==> config.mk <==
export PLATFORM = asap7
export DESIGN_NAME = ram_fifo_ctrl_flat
export DESIGN_NICKNAME = d
export VERILOG_FILES = /design/src/rtl/ram_fifo_ctrl_if.sv /design/src/rtl/ram_fifo_ctrl.sv /design/src/flat_wrapper.sv
export SDC_FILE = /design/constraint.sdc
export NUM_CORES = 1
export LEC_CHECK = 0
export BUFFER_PORTS_ARGS = -buffer_cell BUFx2_ASAP7_75t_R
export CAP_MARGIN = 20
export CORE_MARGIN = 1
export CORE_UTILIZATION = 48
export CORNER = BC
export CTS_CLUSTER_DIAMETER = 30
export DETAILED_ROUTE_END_ITERATION = 8
export HOLD_SLACK_MARGIN = 8.0
export PLACE_DENSITY_LB_ADDON = 0.3
export SYNTH_ARGS = -nofsm -noshare
export SYNTH_HDL_FRONTEND = slang
export SYNTH_SLANG_ARGS = --single-unit
==> constraint.sdc <==
# times in ps, capacitances in fF
create_clock -name clk -period 302 [get_ports clk]
set_input_delay 0 -clock clk [delete_from_list [all_inputs] [get_ports clk]]
set_output_delay 0 -clock clk [all_outputs]
set_load 1 [all_outputs]
==> src/rtl/ram_fifo_ctrl_if.sv <==
// ram_fifo_ctrl_if
// Bundles the producer/consumer requests and the controller's RAM-side and
// status outputs into one connection.
//   push, pop               : requests from producer / consumer
//   ram_we, ram_wr_addr     : write strobe and address to the RAM
//   ram_re, ram_rd_addr     : read strobe and address to the RAM
//   rd_valid                : RAM d_out holds the popped entry this cycle
//   full, empty, count      : occupancy status
//   overflow, underflow     : sticky error flags
// Modports: master = the side issuing push/pop and observing status,
//           slave  = the FIFO controller.
interface ram_fifo_ctrl_if #(
    parameter int ADDR = 4
);
    logic            push;
    logic            pop;
    logic            ram_we;
    logic [ADDR-1:0] ram_wr_addr;
    logic            ram_re;
    logic [ADDR-1:0] ram_rd_addr;
    logic            rd_valid;
    logic            full;
    logic            empty;
    logic [ADDR:0]   count;
    logic            overflow;
    logic            underflow;

    modport master (
        output push, pop,
        input  ram_we, ram_wr_addr, ram_re, ram_rd_addr,
        input  rd_valid, full, empty, count, overflow, underflow
    );

    modport slave (
        input  push, pop,
        output ram_we, ram_wr_addr, ram_re, ram_rd_addr,
        output rd_valid, full, empty, count, overflow, underflow
    );
endinterface

==> src/rtl/ram_fifo_ctrl.sv <==
// ram_fifo_ctrl
// Pointer and flag controller that turns a synchronous-read dual-port RAM
// into a FIFO. Accepted pushes/pops become RAM write/read strobes on the
// same clock edge; occupancy is tracked by a counter from which full and
// empty are decoded.
// Ports:
//   clk : rising-edge clock
//   rst : synchronous, active-high reset
//   bus : ram_fifo_ctrl_if.slave (requests in, RAM controls and status out)
module ram_fifo_ctrl #(
    parameter int DEPTH = 16,
    parameter int ADDR  = 4
) (
    input  logic            clk,
    input  logic            rst,
    ram_fifo_ctrl_if.slave  bus
);
    localparam logic [ADDR-1:0] LAST_PTR  = ADDR'(DEPTH - 1);
    localparam logic [ADDR:0]   DEPTH_CNT = (ADDR + 1)'(DEPTH);
    localparam logic [ADDR:0]   CNT_ONE   = (ADDR + 1)'(1);
    localparam logic [ADDR-1:0] PTR_ZERO  = {ADDR{1'b0}};
    localparam logic [ADDR-1:0] PTR_ONE   = ADDR'(1);

    logic [ADDR-1:0] wr_ptr_r;
    logic [ADDR-1:0] rd_ptr_r;
    logic [ADDR:0]   count_r;
    logic            full_r;
    logic            empty_r;
    logic            rd_valid_r;
    logic            overflow_r;
    logic            underflow_r;

    logic            push_ok_s;
    logic            pop_ok_s;
    logic [ADDR:0]   count_nxt_s;
    logic [ADDR-1:0] wr_ptr_nxt_s;
    logic [ADDR-1:0] rd_ptr_nxt_s;

    // Accept decisions; rst gates both so no RAM access happens in reset.
    // Full and empty are judged on current state only, so a simultaneous
    // pop never makes room for a push (no write-through) and a simultaneous
    // push never feeds a pop (no bypass).
    always_comb begin
        push_ok_s = bus.push & ~full_r  & ~rst;
        pop_ok_s  = bus.pop  & ~empty_r & ~rst;
    end

    // Occupancy update: both or neither accepted leaves the count unchanged.
    always_comb begin
        count_nxt_s = count_r;
        case ({push_ok_s, pop_ok_s})
            2'b10:   count_nxt_s = count_r + CNT_ONE;
            2'b01:   count_nxt_s = count_r - CNT_ONE;
            default: count_nxt_s = count_r;
        endcase
    end

    // Pointer advance with explicit wrap at the last RAM entry.
    always_comb begin
        wr_ptr_nxt_s = wr_ptr_r;
        rd_ptr_nxt_s = rd_ptr_r;
        if (push_ok_s) begin
            if (wr_ptr_r == LAST_PTR) begin
                wr_ptr_nxt_s = PTR_ZERO;
            end else begin
                wr_ptr_nxt_s = wr_ptr_r + PTR_ONE;
            end
        end else begin
            wr_ptr_nxt_s = wr_ptr_r;
        end
        if (pop_ok_s) begin
            if (rd_ptr_r == LAST_PTR) begin
                rd_ptr_nxt_s = PTR_ZERO;
            end else begin
                rd_ptr_nxt_s = rd_ptr_r + PTR_ONE;
            end
        end else begin
            rd_ptr_nxt_s = rd_ptr_r;
        end
    end

    // State registers. full/empty are decoded from the next count so they
    // are registered alongside it rather than derived from pointer compare.
    always_ff @(posedge clk) begin
        if (rst) begin
            wr_ptr_r    <= PTR_ZERO;
            rd_ptr_r    <= PTR_ZERO;
            count_r     <= {(ADDR + 1){1'b0}};
            full_r      <= 1'b0;
            empty_r     <= 1'b1;
            rd_valid_r  <= 1'b0;
            overflow_r  <= 1'b0;
            underflow_r <= 1'b0;
        end else begin
            wr_ptr_r    <= wr_ptr_nxt_s;
            rd_ptr_r    <= rd_ptr_nxt_s;
            count_r     <= count_nxt_s;
            full_r      <= (count_nxt_s == DEPTH_CNT);
            empty_r     <= (count_nxt_s == {(ADDR + 1){1'b0}});
            // RAM read is synchronous: d_out is valid the cycle after the pop.
            rd_valid_r  <= pop_ok_s;
            overflow_r  <= overflow_r  | (bus.push & full_r);
            underflow_r <= underflow_r | (bus.pop  & empty_r);
        end
    end

    // RAM controls are combinational so the RAM samples them on the same
    // edge that advances the pointers.
    always_comb begin
        bus.ram_we      = push_ok_s;
        bus.ram_wr_addr = wr_ptr_r;
        bus.ram_re      = pop_ok_s;
        bus.ram_rd_addr = rd_ptr_r;
        bus.rd_valid    = rd_valid_r;
        bus.full        = full_r;
        bus.empty       = empty_r;
        bus.count       = count_r;
        bus.overflow    = overflow_r;
        bus.underflow   = underflow_r;
    end
endmodule
==> src/flat_wrapper.sv <==
// flat-port wrapper written by rule: the top's interface ports become plain ports
module ram_fifo_ctrl_flat 
#(
    parameter int DEPTH = 16,
    parameter int ADDR  = 4
)
  (clk, rst, bus_push, bus_pop, bus_ram_we, bus_ram_wr_addr, bus_ram_re, bus_ram_rd_addr, bus_rd_valid, bus_full, bus_empty, bus_count, bus_overflow, bus_underflow);
  ram_fifo_ctrl_if #(.ADDR(ADDR)) bus_i ();
  input  logic clk;
  input  logic rst;
  input wire logic [$bits(bus_i.push)-1:0] bus_push;
  input wire logic [$bits(bus_i.pop)-1:0] bus_pop;
  output wire logic [$bits(bus_i.ram_we)-1:0] bus_ram_we;
  output wire logic [$bits(bus_i.ram_wr_addr)-1:0] bus_ram_wr_addr;
  output wire logic [$bits(bus_i.ram_re)-1:0] bus_ram_re;
  output wire logic [$bits(bus_i.ram_rd_addr)-1:0] bus_ram_rd_addr;
  output wire logic [$bits(bus_i.rd_valid)-1:0] bus_rd_valid;
  output wire logic [$bits(bus_i.full)-1:0] bus_full;
  output wire logic [$bits(bus_i.empty)-1:0] bus_empty;
  output wire logic [$bits(bus_i.count)-1:0] bus_count;
  output wire logic [$bits(bus_i.overflow)-1:0] bus_overflow;
  output wire logic [$bits(bus_i.underflow)-1:0] bus_underflow;
  assign bus_i.push = bus_push;
  assign bus_i.pop = bus_pop;
  assign bus_ram_we = bus_i.ram_we;
  assign bus_ram_wr_addr = bus_i.ram_wr_addr;
  assign bus_ram_re = bus_i.ram_re;
  assign bus_ram_rd_addr = bus_i.ram_rd_addr;
  assign bus_rd_valid = bus_i.rd_valid;
  assign bus_full = bus_i.full;
  assign bus_empty = bus_i.empty;
  assign bus_count = bus_i.count;
  assign bus_overflow = bus_i.overflow;
  assign bus_underflow = bus_i.underflow;
  ram_fifo_ctrl #(.DEPTH(DEPTH), .ADDR(ADDR)) u_core (.clk(clk), .rst(rst), .bus(bus_i));
endmodule
==> results of run 1 <==
==> per-layer routing <==
metal | up-vias | part of all wire, % | GRT usage, %
M3 | 56 | 47 | 11.7
M4 | 16 | 9.1 | 2.42
M5 | 0 | 6.0 | 2.72
M1 | 402 | - | -
M6 | 0 | 0 | 0
M7 | - | 0 | 0
M2 | 509 | 38 | 11.3
==> cell usage after synthesis <==
cell type	number
INVx1	20
DFFHQNx1	18
AND2x2	13
XNOR2x2	9
AND3x1	5
AO21x1	5
OR3x1	5
OR4x1	4
NAND2x1	3
OA211x2	3
AND2x4	2
AND4x1	2
AOI21x1	2
BUFx3	2
NOR2x1	2
NOR3x1	2
OAI21x1	2
AND4x2	1
AO31x2	1
BUFx2	1
FAx1	1
NAND2x2	1
OAI22x1	1
OR3x2	1
==> cell families after synthesis <==
logic type | count (synthesis) | share of synthesized area [%]
compound gates | 14 | 11.9
buf+inv | 23 | 8.20
flops | 18 | 38.3
xor+xnor | 9 | 10.5
fa+ha+maj | 1 | 1.49
simple gates | 41 | 29.5
==> layout make-up <==
type                       instances  area, sq um
inverter                          20        0.875
clock buffer                       4        0.335
fill                             159         9.99
sequential                        18         5.25
timing repair buffer              31         2.27
tap                               38         1.11
multi-input combinational         65         7.32
==> final timing paths <==
path | depth (start not counted) | slack [ps] | end | startpoint
max | 8 | 72 | u_core.bus.full | u_core.bus.empty
min reg2reg | 2 | 49 | u_core.bus.ram_rd_addr[2] | u_core.bus.ram_rd_addr[2]
max reg2reg | 8 | 72 | u_core.bus.full | u_core.bus.empty
min | 4 | 9 | u_core.bus.rd_valid | bus_pop
==> through the flow <==
step	std cells	cell area (sq um)
2_1_floorplan	106	13.7
3_3_place_gp	165	16.3
3_5_place_dp	165	16.3
4_1_cts	176	17.2
5_1_grt	176	17.2
6_report	176	17.2
==> flip-flops by register name, summed over array words and instances, names as in the netlist <==
| name | cells |
|---|---|
| u_core.bus.underflow | 1 |
| u_core.bus.empty | 1 |
| u_core.bus.count | 5 |
| u_core.bus.rd_valid | 1 |
| u_core.bus.ram_rd_addr | 4 |
| u_core.bus.ram_wr_addr | 4 |
| u_core.bus.full | 1 |
| u_core.bus.overflow | 1 |
==> power by group <==
part / internal, mW / total (mW) / switching [mW]
Sequential: 0.0985 / 0.105 / 0.00610
Clock: 0.0214 / 0.0505 / 0.0290
Combinational: 0.0301 / 0.0553 / 0.0252
Total: 0.150 / 0.210 / 0.0603
==> cells in the final DEF (no fill, tap or decap), types with 2 or more instances in the layout <==
| master | synthesis | layout |
|---|---|---|
| AND3x1 | 5 | 5 |
| NAND2x1 | 3 | 3 |
| DFFHQNx1 | 18 | 18 |
| AND2x2 | 13 | 13 |
| INVx1 | 20 | 20 |
| AO21x1 | 5 | 5 |
| NOR2x1 | 2 | 2 |
| BUFx2 | 1 | 33 |
| AND4x1 | 2 | 2 |
| OA211x2 | 3 | 3 |
| NOR3x1 | 2 | 2 |
| OAI21x1 | 2 | 2 |
| AND2x4 | 2 | 2 |
| AOI21x1 | 2 | 2 |
| OR4x1 | 4 | 4 |
| OR3x1 | 5 | 5 |
| XNOR2x2 | 9 | 9 |
==> critical path, stage by stage (launching register included) <==
cell	delay, ps
DFFHQNx1	49
AND2x4	25
AND3x1	16
FAx1	29
INVx1	10
OR4x1	30
AOI21x1	13
OA211x2	25
AND4x2	25
==> repair_timing <==
item / in CTS / in global routing
hold endpoints to repair: 7 / 0
resized for setup: 0 / 0
hold buffers: 7 / 0
==> results by group, run 1 <==
Die
  – Num rows: 19
  – Die area: 53.9 sq um
  – Die height: 7.34 um
  – Die X: ~7.3 um
  – Starting Density: a little over 50%
  – Core area: 27.1 sq um
  – I/O pins: 24

Timing
  – Final setup fails: 0
  – Worst slew margin: 83.3%
  – Setup Skew: 2.61 ps
  – Tcrit/Tclk final: 76.2%
  – Crit path time final: 230 ps
  – Unrepaired setup endpoints after global routing: false
  – Setup TNS: 0 ps
  – Fin. max-slew vios: 0
  – Fmax: 4.35 GHz
  – Setup ws final: 71.9 ps
  – Final Hold Vio Count: 0
  – Hold Worst Slack: ~9.2 ps
  – Measured slew at the worst slew-check pin: 53.5 ps

CTS
  – Reg clk slew, reported paths: 23 ps
  – Clock network latency to the later pin of the worst-skew pair: 33 ps
  – H-tree levels: 1
  – Sink Count: 18
  – Root buf cell: BUFx2
  – Deepest clock path buffer count: 2
  – Inserted Clock Buffers: 3
  – CTS tree: done
  – Postcts setup bufs: 0

Route
  – M3 WL: ~110 um
  – Antenna viol nets, final: 0
  – M2 Wirelength: just under 90 um
  – M4 WL: between 20 and 25 um
  – Initial detailed-routing violation count: 12
  – Drt pass-1 iters: 2
  – Aggregate routed wire length: 232 um
  – Via count: 983
  – Via-to-Cell Ratio: 5.59
  – Routed length per instance: 1.32 um
  – DRC viols: 0

Global routing
  – Pin count of the biggest net entering global routing: 20
  – Number of global-route vias before repair: a little under 1000
  – Global-route wire length before repair: 392 um
  – GRT Total Usage: 5.75%
  – GRT Residual Overflow: 0

Critical path
  – CP Class: flop to flop
  – Data arrival time of the critical path: 257 ps
  – Crit path capture type: flop
  – CP max FO: 8
  – Setup crit start kind: flop
  – Worst Path Required: about 330 ps

Place
  – Hpwl dp: 184 um
  – Port Buffers: 23
  – GPL Wtd Cong: approximately 0.49
  – Worst slack, placed: 70.6 ps

Hold path
  – Hold Crit Class: input port to flop

Cells and area
  – Post-layout net count: roughly 140
  – Post-route core utilization: 63.2%
  – Area grow syn2layout: 25.3%
  – Share of layout cells above drive strength 1: 47.8%
  – Diode count: 0

Yosys
  – Netlist cell types: 24
  – Cells taking the most area after synthesis: DFFHQNx1 38%, XNOR2x2 11%, AND2x2 8.3%, INVx1 6.4%, AND3x1 3.2%
  – Syn Nets: 111
  – Mapped Area: 13.7 sq um
  – Post-synthesis sequential area ratio: approximately two fifths
  – Yosys reg bits: 18
  – Post-Syn Instances: 106
  – Yosys top cell area share: 38.3%
  – Synth area leader: DFFHQNx1
  – Synth warn: 1
  – Syn Area/Cell: between 0.1 and 0.15 sq um

Outcome
  – Status: complete, no violations

Job
  – Max Cap Violations: 0

Power
  – P_leak: 11.0 nW
  – Worst vdd ir: 4.63 mV
  – Pwr Total: 0.210 mW
  – Pwr per Cell Area: 12300 nW/um^2
(Power assumes the default switching activity.)
==> run 2: changes to the inputs <==
==> constraint.sdc (replaced) <==
# times in ps, capacitances in fF
create_clock -name clk -period 228 [get_ports clk]
set_input_delay 0 -clock clk [delete_from_list [all_inputs] [get_ports clk]]
set_output_delay 0 -clock clk [all_outputs]
set_load 1 [all_outputs]
==> results by group, run 2 (synthesis results as in run 1) <==
Cells and area
  – Most frequent cells in the layout: 32 x BUFx2, 20 x INVx1, 18 x DFFHQNx1
  – Fillcell total: 158 (-0.63%)
  – Number of flip-flops under the largest register name: 5 (unchanged)
  – Final instance area: 17.5 sq um (+2.1%)
  – Share of layout cells above drive strength 1: 49.3% (+1.5 points)
  – Most common cell after layout, fill and taps aside: BUFx2
  – Post-layout net count: 148 (+2.8%)
  – Diode count: 0 (unchanged)
  – Area grow syn2layout: 28.0%
  – Post-route core utilization: 64.6% (+1.3 points)

Route
  – Antenna viol nets, final: 0 (unchanged)
  – Aggregate routed wire length: 231 um (-0.43%)
  – Via-to-Cell Ratio: 5.44 (-2.5%)
  – M2 Wirelength: 88 um (unchanged)
  – Via count: 980 (-0.31%)
  – Max Used Layer: M5
  – Initial detailed-routing violation count: 9 (-3)
  – M3 WL: 108 um (unchanged)
  – DRC viols: 0 (unchanged)
  – Routed length per instance: 1.28 um (-2.6%)
  – Drt pass-1 iters: 3 (+1)
  – M4 WL: 20 um (-4.8%)

CTS
  – H-tree levels: 1 (unchanged)
  – Reg clk slew, reported paths: 24 ps (about the same)
  – Root buf cell: BUFx2
  – Inserted Clock Buffers: 3 (unchanged)
  – CTS tree: done
  – Deepest clock path buffer count: 2 (unchanged)
  – Clock network latency to the later pin of the worst-skew pair: 33 ps (about the same)
  – Postcts setup bufs: 0 (unchanged)
  – Sink Count: 18 (unchanged)

Place
  – Port Buffers: 23 (unchanged)
  – Placed Area: 16.8 sq um (+2.7%)
  – Hpwl dp: 184 um (+0.38%)
  – GPL Wtd Cong: 0.470 (-4.5%)
  – Worst slack, placed: 7.60 ps (-63.1 ps)

Job
  – Max Cap Violations: 0 (unchanged)

Hold path
  – Hold Path Cell Cnt: 5 (+1)
  – Hold Crit Start: rst
  – Hold path endpoint: u_core.bus.count[3]
  – Hold Crit Class: input port to flop

Die
  – Die X: 7.34 um (unchanged)
  – Num rows: 19 (unchanged)
  – Starting Density: 50.4% (unchanged)
  – Die height: 7.34 um (unchanged)
  – Core area: 27.1 sq um (unchanged)
  – Die area: 53.9 sq um (unchanged)
  – I/O pins: 24 (unchanged)

Critical path
  – CP max FO: 4 (-4)
  – Reg2reg path depth: 8 (unchanged)
  – Reg2reg setup slack: 11 ps (-61 ps)
  – Crit path capture type: flop
  – Worst R2R Start: u_core.bus.full
  – Data arrival time of the critical path: 245 ps (-12 ps)
  – CP Class: flop to flop
  – RR Endpoint: u_core.bus.full
  – Setup crit start kind: flop
  – Worst Path Required: 257 ps (-72 ps)

Timing
  – Tcrit/Tclk final: 95.0% (+19 points)
  – Unrepaired setup endpoints after global routing: false
  – Setup TNS: 0 ps (unchanged)
  – Setup Skew: 2.05 ps (-0.559 ps)
  – Measured slew at the worst slew-check pin: 53.3 ps (-0.177 ps)
  – Final setup fails: 0 (unchanged)
  – Setup ws final: 11.4 ps (-60.6 ps)
  – Hold Worst Slack: 12.7 ps (+3.47 ps)
  – Final Hold Vio Count: 0 (unchanged)
  – Fin. max-slew vios: 0 (unchanged)
  – Worst slew margin: 83.3% (about the same)
  – Fmax: 4.62 GHz (+6.2%)
  – Crit path time final: 217 ps (-13.4 ps)

Global routing
  – Global-route wire length before repair: 384 um (-2.0%)
  – GRT Total Usage: 5.73% (-0.026 points)
  – GRT Residual Overflow: 0 (unchanged)
  – Pin count of the biggest net entering global routing: 20 (unchanged)
  – Number of global-route vias before repair: 915 (-7.8%)

Power
  – Pwr per Cell Area: 16200 nW/um^2 (+32%)
  – Worst vdd ir: 5.98 mV (+29%)
  – P_leak: 11.3 nW (+3.0%)

Outcome
  – Status: complete, no violations
==> run 2: layer usage <==
metal,vias to the layer above,global-route usage (%)
M1,410,-
M7,-,0
M2,507,11.5
M6,0,0
M4,14,2.98
M5,0,2.80
M3,49,11.0
==> run 2: how the worst max path moves through the flow <==
stage                      from              end  slack (ps)
6_report        u_core.bus.full  u_core.bus.full          11
5_1_grt         u_core.bus.full  u_core.bus.full           3
2_1_floorplan  u_core.bus.empty  u_core.bus.full           5
3_3_place_gp    u_core.bus.full  u_core.bus.full          10
3_5_place_dp    u_core.bus.full  u_core.bus.full           8
4_1_cts         u_core.bus.full  u_core.bus.full          11
==> run 2: power by group <==
| group | internal (mW) | total (mW) | switching [mW] |
|---|---|---|---|
| Sequential | 0.130 | 0.137 | 0.00615 |
| Combinational | 0.0444 | 0.0806 | 0.0362 |
| Clock | 0.0284 | 0.0674 | 0.0389 |
| Total | 0.203 | 0.285 | 0.0813 |
==> run 2: repair_timing <==
action                    CTS  global route
gates resized for setup     0             0
hold endpoints to repair    9             0
hold buffers                6             0
==> run 2: final cells by class <==
cell class,instances,area (sq um),share of cell area [%]
multi-input combinational,65,7.32,41.8
sequential,18,5.25,30.0
timing repair buffer,35,2.64,15.1
tap,38,1.11,6.32
inverter,20,0.875,4.99
clock buffer,4,0.335,1.91
==> run 2: critical path, stage by stage, from the launching register on <==
cell and delay [ps]:
DFFHQNx1 50, NAND2x2 15, AND3x1 22, FAx1 25, INVx1 11, OR4x1 16
AND3x1 23, OA211x2 24, AND4x2 25
==> run 2: through the flow <==
step / power, mW / instances
global route: 0.294 / 180
detailed placement: 0.220 / 170
CTS: 0.286 / 180
floorplan: 0.199 / 106
finish: 0.285 / 180
global placement: 0.219 / 170
==> run 3: changes to the inputs <==
--- a/config.mk
+++ b/config.mk
@@ -12,8 +12,9 @@
 export CORNER = BC
 export CTS_CLUSTER_DIAMETER = 30
 export DETAILED_ROUTE_END_ITERATION = 8
+export GPL_ROUTABILITY_DRIVEN = 0
 export HOLD_SLACK_MARGIN = 8.0
-export PLACE_DENSITY_LB_ADDON = 0.3
+export PLACE_DENSITY_LB_ADDON = 0.15
 export SYNTH_ARGS = -nofsm -noshare
 export SYNTH_HDL_FRONTEND = slang
 export SYNTH_SLANG_ARGS = --single-unit
==> results by group, run 3 (synthesis results as in run 1) <==
Cells and area
  – Share of layout cells above drive strength 1: 49.3% (unchanged)
  – Storage element area: 5.25 sq um (unchanged)
  – Fillcell total: 159 (+0.63%)
  – Number of flip-flops under the largest register name: 5 (unchanged)
  – Most frequent cells in the layout: 32 x BUFx2, 20 x INVx1, 18 x DFFHQNx1
  – Most common cell after layout, fill and taps aside: BUFx2
  – Final instance area: 17.5 sq um (-0.17%)
  – Post-layout net count: 149 (+0.68%)
  – Area of the multi-input gates: 7.32 sq um (unchanged)
  – Area grow syn2layout: 27.8%
  – Diode count: 0 (unchanged)

Timing
  – Fin. max-slew vios: 0 (unchanged)
  – Unrepaired setup endpoints after global routing: false
  – Crit path time final: 212 ps (-4.73 ps)
  – Final setup fails: 0 (unchanged)
  – Fmax: 4.72 GHz (+2.2%)
  – Tcrit/Tclk final: 92.9% (-2.1 points)
  – Measured slew at the worst slew-check pin: 52.3 ps (-1.02 ps)
  – Setup Skew: 2.53 ps (+0.473 ps)
  – Setup TNS: 0 ps (unchanged)
  – Final Hold Vio Count: 0 (unchanged)
  – Worst slew margin: 83.7% (+0.32 points)

Route
  – Drt pass-1 iters: 4 (+1)
  – Via count: 995 (+1.5%)
  – Routed length per instance: 1.26 um (-1.7%)
  – DRC viols: 0 (unchanged)
  – Initial detailed-routing violation count: 12 (+3)
  – Via-to-Cell Ratio: 5.53 (+1.5%)
  – Aggregate routed wire length: 227 um (-1.7%)
  – Antenna viol nets, final: 0 (unchanged)

CTS
  – H-tree levels: 1 (unchanged)
  – Deepest clock path buffer count: 2 (unchanged)
  – Postcts setup bufs: 0 (unchanged)
  – Hold buffers post-CTS: 6 (unchanged)
  – Root buf cell: BUFx2
  – CTS tree: done
  – Clock network latency to the later pin of the worst-skew pair: 33 ps (about the same)
  – Reg clk slew, reported paths: 22 ps (-2 ps)
  – Sink Count: 18 (unchanged)
  – Inserted Clock Buffers: 3 (unchanged)
  – Cts repair resizes: 0 (unchanged)

Outcome
  – Status: complete, no violations

Critical path
  – Worst Path Required: 256 ps (about the same)
  – RR Endpoint: u_core.bus.full
  – Worst R2R Start: u_core.bus.empty
  – Reg2reg path depth: 8 (unchanged)
  – CP max FO: 4 (unchanged)
  – CP Class: flop to flop
  – Reg2reg setup slack: 16 ps (+5 ps)
  – Crit path capture type: flop
  – Setup crit start kind: flop
  – Data arrival time of the critical path: 239 ps (-6 ps)

Place
  – Port Buffers: 23 (unchanged)
  – Placed Area: 16.8 sq um (+0.52%)
  – Hpwl dp: 181 um (-2.0%)

Global routing
  – Global-route wire length before repair: 396 um (+3.1%)
  – Pin count of the biggest net entering global routing: 20 (unchanged)
  – GRT Residual Overflow: 0 (unchanged)
  – GRT Total Usage: 5.83% (+0.10 points)
  – Number of global-route vias before repair: 987 (+7.9%)

Job
  – Max Cap Violations: 0 (unchanged)

Hold path
  – Hold Path Cell Cnt: 5 (unchanged)
  – Hold Crit Start: rst
  – Hold Crit Class: input port to flop
  – Hold path endpoint: u_core.bus.count[3]

Power
  – Pwr per Cell Area: 15500 nW/um^2 (-4.7%)
  – P_leak: 11.4 nW (+0.58%)
  – Worst vdd ir: 6.75 mV (+13%)

Die
  – Die height: 7.34 um (unchanged)
  – Num rows: 19 (unchanged)
  – Starting Density: 50.4% (unchanged)
  – Die X: 7.34 um (unchanged)
  – Core area: 27.1 sq um (unchanged)
  – Die area: 53.9 sq um (unchanged)
  – I/O pins: 24 (unchanged)
run 3: where the power goes:
group,total [mW],internal (mW),switching (mW)
registers,0.137,0.130,0.00603
logic,0.0811,0.0447,0.0364
clock network,0.0531,0.0180,0.0351
run 3: worst max-delay path by stage:
stage                                 from               to  cells after the start
after floorplan           u_core.bus.empty  u_core.bus.full                      8
after global placement     u_core.bus.full  u_core.bus.full                      8
after detailed placement   u_core.bus.full  u_core.bus.full                      8
after CTS                  u_core.bus.full  u_core.bus.full                      8
after global routing       u_core.bus.full  u_core.bus.full                      8
final                     u_core.bus.empty  u_core.bus.full                      8
run 3: cell type report:
type	instances	share of cell area, %
inverter	20	5.00
timing repair buffer	36	15.6
clock buffer	3	1.25
multi-input combinational	65	41.8
sequential	18	30.0
tap	38	6.33
run 3: per-stage QoR:
| step | utilization (%) | worst slack [ps] | hold WS [ps] | power [mW] | instances |
|---|---|---|---|---|---|
| global placement | 62.0 | 14.3 | 27.4 | 0.220 | 171 |
| detailed placement | 62.0 | 12.0 | 27.7 | 0.220 | 171 |
| floorplan | - | 4.54 | 11.9 | 0.199 | 106 |
| global route | 64.4 | 9.92 | 14.0 | 0.279 | 180 |
| finish | 64.4 | 16.1 | 13.6 | 0.271 | 180 |
| CTS | 64.4 | 16.0 | 12.2 | 0.272 | 180 |
run 3: layer usage:
layer | global-route usage [%] | wire length, um | share of wire (%)
M5 | 2.22 | 13 | 5.7
M6 | 0 | 0 | 0
M2 | 11.1 | 81 | 36
M3 | 12.0 | 109 | 48
M7 | 0 | 0 | 0
M4 | 3.22 | 22 | 9.7
run 3: critical path, cell delays in order, from the launching register on:
cell,delay (ps)
DFFHQNx1,42
AND2x4,18
AND3x1,14
FAx1,28
INVx1,10
OR4x1,30
AOI21x1,13
OA211x2,25
AND4x2,25
